File: config.mk
export PLATFORM = asap7
export DESIGN_NAME = alu_seq_ctrl
export DESIGN_NICKNAME = d
export VERILOG_FILES = /design/src/rtl/alu_seq_ctrl_pkg.sv /design/src/rtl/alu_seq_step.sv /design/src/rtl/alu_seq_ctrl.sv
export SDC_FILE = /design/constraint.sdc
export NUM_CORES = 1
export LEC_CHECK = 0
export BUFFER_PORTS_ARGS = -buffer_cell BUFx2_ASAP7_75t_R
export CORE_ASPECT_RATIO = 1.4
export CORE_UTILIZATION = 56
export CORNER = BC
export CTS_BUF_LIST = BUFx4_ASAP7_75t_R BUFx8_ASAP7_75t_R
export DETAILED_ROUTE_END_ITERATION = 10
export GPL_ROUTABILITY_DRIVEN = 0
export GPL_TIMING_DRIVEN = 0
export PLACE_DENSITY = 0.8
export SYNTH_ARGS = -nofsm -noshare
export SYNTH_HDL_FRONTEND = slang
export SYNTH_SLANG_ARGS = --single-unit
export TNS_END_PERCENT = 50
File: constraint.sdc
# times in ps, capacitances in fF
create_clock -name CLK -period 330 [get_ports CLK]
set_input_delay 66 -clock CLK [delete_from_list [all_inputs] [get_ports CLK]]
set_output_delay 66 -clock CLK [all_outputs]
set_load 1 [all_outputs]
File: src/rtl/alu_seq_ctrl_pkg.sv
// Shared encodings for the sequential ALU: CPU SELECT opcodes, FSM states,
// the working-register bundle and the step-count rule.
package alu_seq_ctrl_pkg;

  localparam int unsigned DATA_W    = 8;
  localparam int unsigned OP_W      = 3;
  localparam int unsigned CNT_W     = 4;
  localparam int unsigned MAX_STEPS = 8;

  localparam logic [OP_W-1:0] OP_ROR = 3'b100;
  localparam logic [OP_W-1:0] OP_MUL = 3'b101;
  localparam logic [OP_W-1:0] OP_SRA = 3'b110;
  localparam logic [OP_W-1:0] OP_SL  = 3'b111;

  typedef enum logic [1:0] {
    ST_IDLE = 2'd0,
    ST_RUN  = 2'd1,
    ST_DONE = 2'd2
  } state_t;

  // val: shifted operand / multiplicand, mplr: multiplier, acc: product
  typedef struct packed {
    logic [DATA_W-1:0] val;
    logic [DATA_W-1:0] mplr;
    logic [DATA_W-1:0] acc;
  } work_t;

  // Number of single-bit steps an op needs; 0 means the result is ready at once.
  function automatic logic [CNT_W-1:0] step_count(input logic [OP_W-1:0] op,
                                                  input logic [DATA_W-1:0] amt);
    logic [DATA_W-1:0] mag;
    logic [CNT_W-1:0]  n;
    mag = amt[DATA_W-1] ? DATA_W'(8'h00 - amt) : amt;
    n   = '0;
    case (op)
      OP_MUL:  n = CNT_W'(MAX_STEPS);
      OP_ROR:  n = CNT_W'(amt[2:0]);
      OP_SRA:  n = (amt >= DATA_W'(MAX_STEPS)) ? CNT_W'(MAX_STEPS) : CNT_W'(amt[3:0]);
      OP_SL:   n = (mag >= DATA_W'(MAX_STEPS)) ? CNT_W'(MAX_STEPS) : CNT_W'(mag[3:0]);
      default: n = '0;
    endcase
    return n;
  endfunction

endpackage

File: src/rtl/alu_seq_step.sv
// One combinational iteration of the sequential ALU datapath.
module alu_seq_step
  import alu_seq_ctrl_pkg::*;
(
  input  logic [OP_W-1:0] i_op,
  input  work_t           i_work,
  input  logic            i_neg,
  output work_t           o_work
);

  always_comb begin
    o_work = i_work;
    case (i_op)
      OP_MUL: begin
        o_work.acc  = i_work.acc + (i_work.mplr[0] ? i_work.val : '0);
        o_work.val  = {i_work.val[DATA_W-2:0], 1'b0};
        o_work.mplr = {1'b0, i_work.mplr[DATA_W-1:1]};
      end
      OP_SRA: o_work.val = {i_work.val[DATA_W-1], i_work.val[DATA_W-1:1]};
      // negative amount on SL means logical right shift
      OP_SL:  o_work.val = i_neg ? {1'b0, i_work.val[DATA_W-1:1]}
                                 : {i_work.val[DATA_W-2:0], 1'b0};
      OP_ROR: o_work.val = {i_work.val[0], i_work.val[DATA_W-1:1]};
      default: o_work = i_work;
    endcase
  end

endmodule

File: src/rtl/alu_seq_ctrl.sv
// Multi-cycle ALU controller: accepts a request, iterates the step datapath
// once per clock and publishes a registered result with a one-cycle DONE.
module alu_seq_ctrl
  import alu_seq_ctrl_pkg::*;
(
  input  logic              CLK,
  input  logic              RESET,
  input  logic              START,
  input  logic [OP_W-1:0]   OPCODE,
  input  logic [DATA_W-1:0] DATA1,
  input  logic [DATA_W-1:0] DATA2,
  output logic [DATA_W-1:0] RESULT,
  output logic              ZERO,
  output logic              BUSY,
  output logic              DONE,
  output logic              ILLEGAL
);

  state_t             r_state, w_state_nxt;
  logic [CNT_W-1:0]   r_cnt, w_cnt_nxt, w_n;
  logic [OP_W-1:0]    r_op, w_op_nxt;
  logic               r_neg, w_neg_nxt;
  work_t              r_work, w_work_nxt, w_step;
  logic [DATA_W-1:0]  r_result, w_result_nxt;
  logic               r_zero, r_busy, r_done, r_illegal, w_illegal_nxt;

  alu_seq_step u_step (
    .i_op   (r_op),
    .i_work (r_work),
    .i_neg  (r_neg),
    .o_work (w_step)
  );

  assign w_n = step_count(OPCODE, DATA2);

  // Next-state and datapath-load decisions
  always_comb begin
    w_state_nxt   = r_state;
    w_cnt_nxt     = r_cnt;
    w_op_nxt      = r_op;
    w_neg_nxt     = r_neg;
    w_work_nxt    = r_work;
    w_result_nxt  = r_result;
    w_illegal_nxt = 1'b0;
    case (r_state)
      ST_IDLE, ST_DONE: begin
        if (START) begin
          w_op_nxt   = OPCODE;
          w_neg_nxt  = DATA2[DATA_W-1];
          w_work_nxt = '{val: DATA1, mplr: DATA2, acc: '0};
          w_cnt_nxt  = w_n;
          if (w_n == '0) begin
            w_state_nxt   = ST_DONE;
            w_result_nxt  = OPCODE[OP_W-1] ? DATA1 : '0;
            w_illegal_nxt = ~OPCODE[OP_W-1];
          end else begin
            w_state_nxt = ST_RUN;
          end
        end else begin
          w_state_nxt = ST_IDLE;
        end
      end
      ST_RUN: begin
        w_work_nxt = w_step;
        w_cnt_nxt  = r_cnt - CNT_W'(1);
        if (r_cnt == CNT_W'(1)) begin
          w_state_nxt  = ST_DONE;
          w_result_nxt = (r_op == OP_MUL) ? w_step.acc : w_step.val;
        end
      end
      default: w_state_nxt = ST_IDLE;
    endcase
  end

  always_ff @(posedge CLK) begin
    if (RESET) begin
      r_state   <= ST_IDLE;
      r_cnt     <= '0;
      r_op      <= '0;
      r_neg     <= 1'b0;
      r_work    <= '0;
      r_result  <= '0;
      r_zero    <= 1'b1;
      r_busy    <= 1'b0;
      r_done    <= 1'b0;
      r_illegal <= 1'b0;
    end else begin
      r_state   <= w_state_nxt;
      r_cnt     <= w_cnt_nxt;
      r_op      <= w_op_nxt;
      r_neg     <= w_neg_nxt;
      r_work    <= w_work_nxt;
      r_result  <= w_result_nxt;
      r_zero    <= (w_result_nxt == '0);
      r_busy    <= (w_state_nxt == ST_RUN);
      r_done    <= (w_state_nxt == ST_DONE);
      r_illegal <= w_illegal_nxt;
    end
  end

  assign RESULT  = r_result;
  assign ZERO    = r_zero;
  assign BUSY    = r_busy;
  assign DONE    = r_done;
  assign ILLEGAL = r_illegal;

endmodule

==> out/metrics.csv, run 1 <==
stage,metric,value,unit
clock_network,numCtsBuffers,5,
drt,num_vias,3953,
yosys,synth_ff_type,DFFHQNx1,
power,swShare,32.7,%
sta,worstMarginPinSlew,72.9,ps
clock_network,clk_path_buf_depth,2,
global_routing,grt_start_max_net_pins,14,
finish,diodes,0,
floorplanning,start_util,57.5,%
placement,placed_cells,511,
sta,fin_skew,2.48,ps
floorplanning,io_pins,34,
clock_network,cts.clk_slew.worst_paths,20,ps
worst_setup_path,cp-end-kind,register,
yosys,yosysMostFrequentCell,INVx1,
run,drv_cap,0,
power,total_power,0.528,mW
sta,rsz0062_at_grt,true,
placement,numPortBuffers,30,
clock_network,insertion_delay,43,ps
yosys,synth_top_area_share,26.4,%
sta,finalWorstSetupSlack,-5.08,ps
yosys,async_reset_ff_share,0,%
yosys,ys_seq_area_share,26.4,%
hold_path,hp-class,input pin to register,
finish,area_delta_synth_final,12.2,%
power,p_comb_share,31.5,%
yosys,ys_types,38,
run_status,status,"complete, but fails checks",
sta,finalSetupTns,-5.82,ps
sta,max_slew_margin,77.2,%
yosys,synthCells,401,
drt,wl_per_cell,2.14,um
global_routing,track_usage,10.8,%
floorplanning,die-area,129,um^2
power,switchingPower,0.173,mW
floorplanning,rows,40,
worst_setup_path,required,368,ps
drt,first_iter_violations,75,
sta,finalSetupViolations,2,
worst_setup_path,critPathKind,register to register,
power,ir_worst_vdd,3.74,mV
yosys,syn_area,48.6,um^2
power,power_frac_clock,24.5,%
clock_network,cts_tree,built,
worst_setup_path,crit_path_start_kind,register,
global_routing,grt_pass1_wl,1740,um
finish,fin_cells,524,
sta,max_freq,2980,MHz
yosys,synth_top_area_cell,DFFHQNx1,
yosys,avgSynthCellArea,0.121,um^2
global_routing,grt_overflow,0,
drt,wirelength,1120,um
clock_network,cts_max_level,2,
drt,drtPass1Iterations,4,
yosys,synth_area_leaders,"DFFHQNx1, NOR2x1, OA21x2",
power,p_int,0.355,mW
clock_network,cts_root_buf,BUFx4,
drt,drc,0,
yosys,netlist_top_cells_count,"INVx1, DFFHQNx1, NOR2x1, OA21x2, BUFx2",
run_status,violations,setup timing,
yosys,syn_nets,426,
finish,fin_nets,468,
sta,hold_slack,38.2,ps
yosys,synth-seq-cells,44,
drt,ant_nets,0,
worst_setup_path,crit_fanout,4,
sta,finalCriticalPeriod,335,ps
finish,drive_above_1_share,42.1,%
worst_setup_path,arrival,373,ps
power,leakage,34.3,nW
placement,hpwl,864,um
sta,hold_viol_final,0,
power,powerDensity,9680,nW/um^2
floorplanning,die_y,13.0,um
sta,final.period_utilization,102,%
floorplanning,coreArea,84.6,um^2
power,power_frac_seq,44.0,%
drt,vias_per_cell,7.54,
floorplanning,dieWidth,9.88,um
yosys,yosysWarnings,1,
sta,slew_viol_final,0,
clock_network,cts_hold_buf,0,
global_routing,grt_pass1_vias,3637,
clock_network,cts.sinks,44,
stage by stage:
stage                     setup slack, ps  cell area, um^2  utilization [%]
after global placement              -35.1             53.2             63.0
after detailed placement            -38.4             53.2             63.0
after global routing                -17.2             54.6             64.5
after CTS                           -8.65             54.6             64.5
after floorplan                     -12.0             48.7                -
final                               -5.08             54.6             64.5
layout make-up:
class	count	area, um^2
plain buffers	26	2.14
fillers	485	30.0
repair buffers	36	2.71
flip-flops and latches	44	12.8
inverters	48	2.10
clock buffers	7	0.787
multi-input cells	282	31.6
clock inverters	1	0.0875
well taps	80	2.33
sequential cells by signal, indices dropped and copies added (netlist names):
signal   cells
ILLEGAL      1
r_op         3
r_work      24
BUSY         1
RESULT       8
DONE         1
ZERO         1
r_cnt        4
r_neg        1
per-layer routing:
| metal | vias to the layer above | wire (um) | track usage, % |
|---|---|---|---|
| M1 | 1515 | - | - |
| M2 | 2146 | 363 | 20.9 |
| M3 | 260 | 617 | 25.2 |
| M4 | 32 | 98 | 2.08 |
| M5 | 0 | 43 | 3.75 |
| M6 | 0 | 0 | 0 |
| M7 | - | 0 | 0 |
worst max-delay path, cell delays in order (launching register included):
cell and delay [ps]:
DFFHQNx1 40, BUFx6f 16, OR3x1 23, INVx1 10, FAx1 18, FAx1 34
FAx1 31, XOR2x2 33, XNOR2x2 27, NOR2x1 8, AO21x1 14, OA22x2 16
OA211x2 21, AND3x1 20, AO31x2 16
placed cells by master (no fill, tap or decap), types with 3 or more instances in the layout:
master,n
BUFx2,51
INVx1,48
DFFHQNx1,43
NOR2x1,38
OA21x2,31
NAND2x1,21
OA211x2,19
OR3x1,18
AND3x1,18
AND2x2,17
AO21x1,13
OR2x2,12
BUFx3,8
OR5x1,8
AO221x1,8
OA31x2,7
XNOR2x2,7
AND4x1,7
AOI21x1,6
OAI21x1,6
OA22x2,6
OA33x2,6
BUFx4,6
AO31x2,5
OAI22x1,5
BUFx6f,3
AOI211x1,3
AO32x1,3
FAx1,3
path summary, 6_finish.rpt:
path / from / to / slack [ps] / cells after the start
worst max register to register: r_work[8]$_SDFFE_PP0P_ / ZERO$_SDFF_PP1_ / -5 / 14
worst min-delay path: RESET / ILLEGAL$_SDFF_PP0_ / 38 / 3
worst max-delay path: r_work[8]$_SDFFE_PP0P_ / ZERO$_SDFF_PP1_ / -5 / 14
worst min register to register: r_work[14]$_SDFFE_PP0P_ / r_work[14]$_SDFFE_PP0P_ / 48 / 2
power groups by stage:
| stage | Sequential [mW] | Clock [mW] | Combinational [mW] |
|---|---|---|---|
| 2_1_floorplan | 0.238 | 0 | 0.134 |
| 3_3_place_gp | 0.240 | 0 | 0.160 |
| 3_5_place_dp | 0.240 | 0 | 0.162 |
| 4_1_cts | 0.232 | 0.130 | 0.165 |
| 5_1_grt | 0.233 | 0.136 | 0.172 |
| 6_report | 0.232 | 0.129 | 0.167 |
cells by family after synthesis:
kind of cell / synth area share (%)
AOI/OAI and AO/OA: 33.5
xor gates and xnor gates: 2.64
adders and majority gates: 1.26
buffers and inverters: 8.72
DFF: 26.4
and+or+nand+nor: 27.5
what timing repair did:
action | 4_1_cts | 5_1_grt
resized for setup | 3 | 0
setup buffers | 6 | 0
endpoints found under the setup margin | 6 | 3
pin swaps | 8 | 1
Note: power is estimated with default switching activity, not from simulation.
==> run 2: changes to the inputs <==
--- a/config.mk
+++ b/config.mk
@@ -7,13 +7,11 @@
 export LEC_CHECK = 0
 export BUFFER_PORTS_ARGS = -buffer_cell BUFx2_ASAP7_75t_R
 export CORE_ASPECT_RATIO = 1.4
-export CORE_UTILIZATION = 56
+export CORE_UTILIZATION = 25
 export CORNER = BC
-export CTS_BUF_LIST = BUFx4_ASAP7_75t_R BUFx8_ASAP7_75t_R
+export CTS_BUF_LIST = BUFx8_ASAP7_75t_R
 export DETAILED_ROUTE_END_ITERATION = 10
-export GPL_ROUTABILITY_DRIVEN = 0
 export GPL_TIMING_DRIVEN = 0
-export PLACE_DENSITY = 0.8
 export SYNTH_ARGS = -nofsm -noshare
 export SYNTH_HDL_FRONTEND = slang
 export SYNTH_SLANG_ARGS = --single-unit
==> run 2 against run 1 <==
The flow still finishes with violations (setup timing); highest routed layer unchanged; wire length is 10% higher; largest power group unchanged; setup slack worse by 2.3 ps; via count is 0.33% lower; critical path type unchanged; sequential share of layout area shrank 0.56 points.
==> out/metrics.csv, run 2 (synthesized netlist as in run 1, its figures left out) <==
stage,metric,value,unit
placement,hpwl,959,um
global_routing,grt_pass1_vias,3621,
global_routing,grtUsagem2,11.8,%
drt,first_iter_violations,107,
floorplanning,io_pins,34,
placement,routabilityCongestion,0.576,
power,total_power,0.547,mW
placement,numPortBuffers,30,
worst_setup_path,arrival,373,ps
sta,final.period_utilization,102,%
worst_setup_path,cp-end-kind,register,
global_routing,grtUsagem4,0.958,%
drt,drtPass1Iterations,4,
worst_setup_path,slowest_stage,DFFHQNx1,
sta,hold_viol_final,0,
worst_setup_path,crit_path_start_kind,register,
global_routing,grt_pass1_wl,1890,um
sta,slew_viol_final,0,
power,power_frac_clock,26.7,%
floorplanning,rows,60,
clock_network,insertion_delay,38,ps
power,swShare,32.3,%
power,powerDensity,9780,nW/um^2
worst_setup_path,crit_family,adder cells,
floorplanning,dieWidth,13.8,um
clock_network,cts.sinks,44,
finish,largest_reg_flops,24,
finish,diodes,0,
run,drv_cap,0,
global_routing,busiest_layer,M3,
sta,worstMarginPinSlew,72.8,ps
worst_setup_path,critPathMaxStageDelay,38,ps
sta,rsz0062_at_grt,true,
clock_network,numCtsBuffers,5,
sta,fin_skew,2.00,ps
power,ir_worst_vdd,2.33,mV
floorplanning,coreArea,190,um^2
worst_setup_path,crit_buf_inv,2,
finish,regMostFlops,r_work,
floorplanning,start_util,25.6,%
finish,drive_above_1_share,41.9,%
hold_path,hp-class,input pin to register,
global_routing,grt_start_max_net_pins,14,
power,power_frac_seq,42.8,%
clock_network,cts.clk_slew.worst_paths,14,ps
run_status,status,"complete, but fails checks",
power,switchingPower,0.177,mW
drt,vias_per_cell,6.99,
sta,finalSetupTns,-11.2,ps
worst_setup_path,crit_fanout,4,
finish,final_common_cell,BUFx2,
drt,ant_nets,0,
clock_network,cts_max_level,2,
power,p_comb_share,30.5,%
finish,fin_nets,468,
placement,placed_cell_area,54.4,um^2
drt,wirelength,1240,um
drt,drc,0,
finish,layout_common_cells,"BUFx2, INVx1, DFFHQNx1",
worst_setup_path,critPathKind,register to register,
clock_network,clk_path_buf_depth,2,
drt,wl_per_cell,2.19,um
global_routing,grt.m3_usage,13.1,%
drt,num_vias,3940,
worst_setup_path,cp_cell_sequence,"BUFx6f, OR3x1, INVx1, FAx1, FAx1, FAx1, XOR2x2, XNOR2x2, NOR2x1, AO21x1, OA22x2, OA211x2, AND3x1, AO31x2",
worst_setup_path,required,366,ps
global_routing,grt_overflow,0,
finish,area_delta_synth_final,15.0,%
sta,finalSetupViolations,2,
power,p_int,0.370,mW
finish,fin_area,55.9,um^2
clock_network,cts_root_buf,BUFx8,
clock_network,cts_tree,built,
sta,max_slew_margin,77.2,%
sta,finalWorstSetupSlack,-7.34,ps
worst_setup_path,crit_path_frequent_cell,FAx1,
global_routing,track_usage,5.86,%
power,leakage,34.5,nW
floorplanning,die-area,255,um^2
run_status,violations,setup timing,
sta,finalCriticalPeriod,337,ps
sta,max_freq,2960,MHz
floorplanning,die_y,18.5,um
run 2: changes by cell type in the layout (fill, tap and decap cells not counted):
cell   previous run  this run
BUFx4             6         0
BUFx8             1         5
INVx1            48        49
INVx2             0         1
INVx3             0         1
INVx4             1         0
run 2: power by group through the flow:
stage	combinational [mW]	clock, mW	sequential [mW]
floorplan	0.134	0	0.238
CTS	0.167	0.147	0.234
global placement	0.162	0	0.240
global route	0.174	0.153	0.235
detailed placement	0.163	0	0.240
finish	0.167	0.146	0.234
run 2: layout make-up:
class / count / area (um^2)
Buffer: 26 / 2.14
Clock buffer: 5 / 0.875
Clock inverter: 3 / 0.175
Fill cell: 880 / 134
Inverter: 48 / 2.10
Multi-Input combinational cell: 282 / 31.6
Sequential cell: 44 / 12.8
Tap cell: 120 / 3.50
Timing Repair Buffer: 36 / 2.71
run 2: path summary, 6_finish.rpt:
| check | startpoint | to | slack, ps | depth (start not counted) |
|---|---|---|---|---|
| max | r_work[8]$_SDFFE_PP0P_ | ZERO$_SDFF_PP1_ | -7 | 14 |
| min | RESET | ILLEGAL$_SDFF_PP0_ | 44 | 3 |
| max reg2reg | r_work[8]$_SDFFE_PP0P_ | ZERO$_SDFF_PP1_ | -7 | 14 |
| min reg2reg | r_work[13]$_SDFFE_PP0P_ | r_work[13]$_SDFFE_PP0P_ | 49 | 2 |
run 2: what timing repair did:
item / CTS / global route
setup buffers: 6 / 0
hold buffers: 0 / 0
endpoints found under the setup margin: 6 / 3
endpoints found under the hold margin: 0 / 0
pin swaps: 8 / 1
resized for setup: 3 / 0
run 2: metrics by stage:
step           utilization (%)  setup slack (ps)  hold slack, ps  instances
6_report                  29.5             -7.34            44.2        564
5_1_grt                   29.5             -18.8            44.3        564
4_1_cts                   29.5             -7.89            43.4        564
3_5_place_dp              28.7             -38.1            48.2        551
3_3_place_gp              28.7             -39.7            47.5        551
2_1_floorplan                -             -12.0            43.2        401
run 2: worst register-to-register path: stages (launching register included):
cell	delay, ps
DFFHQNx1	38
BUFx6f	16
OR3x1	24
INVx1	10
FAx1	18
FAx1	35
FAx1	33
XOR2x2	34
XNOR2x2	23
NOR2x1	7
AO21x1	20
OA22x2	20
OA211x2	28
AND3x1	14
AO31x2	15
run 2: per-layer routing:
metal,vias up,wire [um],part of all wire (%)
M5,0,54,4.4
M7,-,0,0
M4,36,75,6.1
M1,1515,-,-
M3,199,652,53
M6,0,0,0
M2,2190,453,37
==> run 3: changes to the inputs <==
--- a/config.mk
+++ b/config.mk
@@ -7,11 +7,12 @@
 export LEC_CHECK = 0
 export BUFFER_PORTS_ARGS = -buffer_cell BUFx2_ASAP7_75t_R
 export CORE_ASPECT_RATIO = 1.4
-export CORE_UTILIZATION = 25
+export CORE_UTILIZATION = 27
 export CORNER = BC
 export CTS_BUF_LIST = BUFx8_ASAP7_75t_R
 export DETAILED_ROUTE_END_ITERATION = 10
 export GPL_TIMING_DRIVEN = 0
+export PLACE_DENSITY = 0.51
 export SYNTH_ARGS = -nofsm -noshare
 export SYNTH_HDL_FRONTEND = slang
 export SYNTH_SLANG_ARGS = --single-unit
==> run 3 against run 2 <==
The flow still finishes with violations (setup timing); via count is 1.1% higher; design area grew 0.29%; wire length rose by 6.2%; setup slack worse by 2.8 ps; total power grew 3.8%; die area down 6.5%; final cell count decreased by 0.53%.
==> out/metrics.csv, run 3 (synthesized netlist as in run 1, its figures left out) <==
stage,metric,value,unit
drt,dr_wl_m3,717,um
worst_setup_path,required,361,ps
run,drv_cap,0,
drt,wirelength,1310,um
power,leakage,34.9,nW
floorplanning,die-area,239,um^2
drt,wl_m2,468,um
placement,numPortBuffers,30,
global_routing,track_usage,6.65,%
clock_network,numCtsBuffers,5,
floorplanning,io_pins,34,
global_routing,grt_pass1_wl,2000,um
worst_setup_path,crit_path_start_kind,register,
finish,largest_reg_flops,24,
sta,finalSetupViolations,2,
clock_network,cts_hold_buf,0,
drt,first_iter_violations,87,
floorplanning,rows,58,
hold_path,hp-class,input pin to register,
sta,hold_slack,44.1,ps
run_status,status,"complete, but fails checks",
clock_network,cts.clk_slew.worst_paths,15,ps
power,powerDensity,10100,nW/um^2
finish,fin_nets,469,
floorplanning,dieWidth,13.3,um
worst_setup_path,cp-end-kind,register,
drt,wl_m4,89,um
power,total_power,0.567,mW
worst_setup_path,arrival,371,ps
drt,drtPass1Iterations,5,
global_routing,grt_start_max_net_pins,15,
placement,placed_cells,547,
finish,fin_cells,561,
clock_network,cts_tree,built,
sta,final.period_utilization,103,%
clock_network,cts_max_level,2,
global_routing,grt_pass1_vias,3704,
clock_network,cts.sinks,44,
drt,drc,0,
finish,final_common_cell,BUFx2,
sta,hold_viol_final,0,
sta,max_slew_margin,78.8,%
sta,max_freq,2940,MHz
finish,regMostFlops,r_work,
finish,area_delta_synth_final,15.3,%
sta,worstMarginPinSlew,67.9,ps
sta,finalCriticalPeriod,340,ps
run_status,violations,setup timing,
floorplanning,die_y,17.9,um
worst_setup_path,crit_fanout,4,
worst_setup_path,critPathKind,register to register,
sta,rsz0062_at_grt,true,
clock_network,cts_root_buf,BUFx8,
drt,wl_per_cell,2.34,um
clock_network,insertion_delay,38,ps
placement,hpwl,1020,um
drt,ant_nets,0,
placement,place_ws,-42.4,ps
floorplanning,start_util,27.5,%
drt,num_vias,3984,
sta,slew_viol_final,0,
finish,drive_above_1_share,42.5,%
finish,layout_common_cells,"BUFx2, INVx1, DFFHQNx1",
power,ir_worst_vdd,2.80,mV
global_routing,grt_overflow,0,
drt,vias_per_cell,7.10,
sta,fin_skew,2.64,ps
placement,routabilityCongestion,0.562,
finish,diodes,0,
clock_network,clk_path_buf_depth,2,
floorplanning,coreArea,177,um^2
sta,finalWorstSetupSlack,-10.1,ps
==> run 3: what timing repair did <==
action | 4_1_cts | 5_1_grt
endpoints found under the setup margin | 6 | 3
hold endpoints to repair | 0 | 0
setup buffers | 7 | 0
pin swaps | 10 | 3
resized for setup | 4 | 0
==> run 3: metrics by stage <==
step                      setup TNS (ps)  util, %  cell area, um^2
final                              -13.8     31.7             56.1
after global routing               -29.9     31.7             56.1
after CTS                          -13.0     31.7             56.1
after detailed placement            -148     30.7             54.3
after global placement              -144     30.7             54.3
after floorplan                    -12.0        -             48.7
==> run 3: final cells by class <==
class	count	area [um^2]
sequential	44	12.8
clock inverter	2	0.175
tap	116	3.38
inverter	48	2.11
clock buffer	6	1.05
multi-input combinational	282	31.6
buffer	26	2.14
fill	872	121
timing repair buffer	37	2.80
==> run 3: routing by layer <==
| layer | GRT usage [%] | vias to the layer above | share of wire (%) |
|---|---|---|---|
| M3 | 15.3 | 237 | 55 |
| M2 | 13.6 | 2194 | 36 |
| M7 | 0 | - | 0 |
| M5 | 1.89 | 0 | 2.8 |
| M1 | - | 1517 | - |
| M6 | 0 | 0 | 0 |
| M4 | 1.12 | 36 | 6.8 |
==> run 3: power breakdown <==
group / switching, mW / internal, mW / total (mW)
Clock: 0.0794 / 0.0862 / 0.166
Sequential: 0.0137 / 0.220 / 0.234
Combinational: 0.0907 / 0.0773 / 0.168
Total: 0.184 / 0.384 / 0.567
==> run 3: critical path, cell delays in order (launching register included) <==
cell      delay, ps
DFFHQNx1         39
BUFx6f           15
OR3x1            14
INVx1             9
FAx1             23
FAx1             32
FAx1             38
AO221x1          27
OA21x2           19
OA21x2           16
OR4x1            12
AND4x1           22
OA211x2          23
AND4x1           24
AO31x2           17
==> run 3: path summary, 6_finish.rpt <==
check	from	endpoint	slack (ps)	cells past startpoint
worst max-delay path	r_work[8]$_SDFFE_PP0P_	ZERO$_SDFF_PP1_	-10	14
worst min-delay path	RESET	ILLEGAL$_SDFF_PP0_	44	3
worst max register to register	r_work[8]$_SDFFE_PP0P_	ZERO$_SDFF_PP1_	-10	14
worst min register to register	r_work[15]$_SDFFE_PP0P_	r_work[15]$_SDFFE_PP0P_	49	2
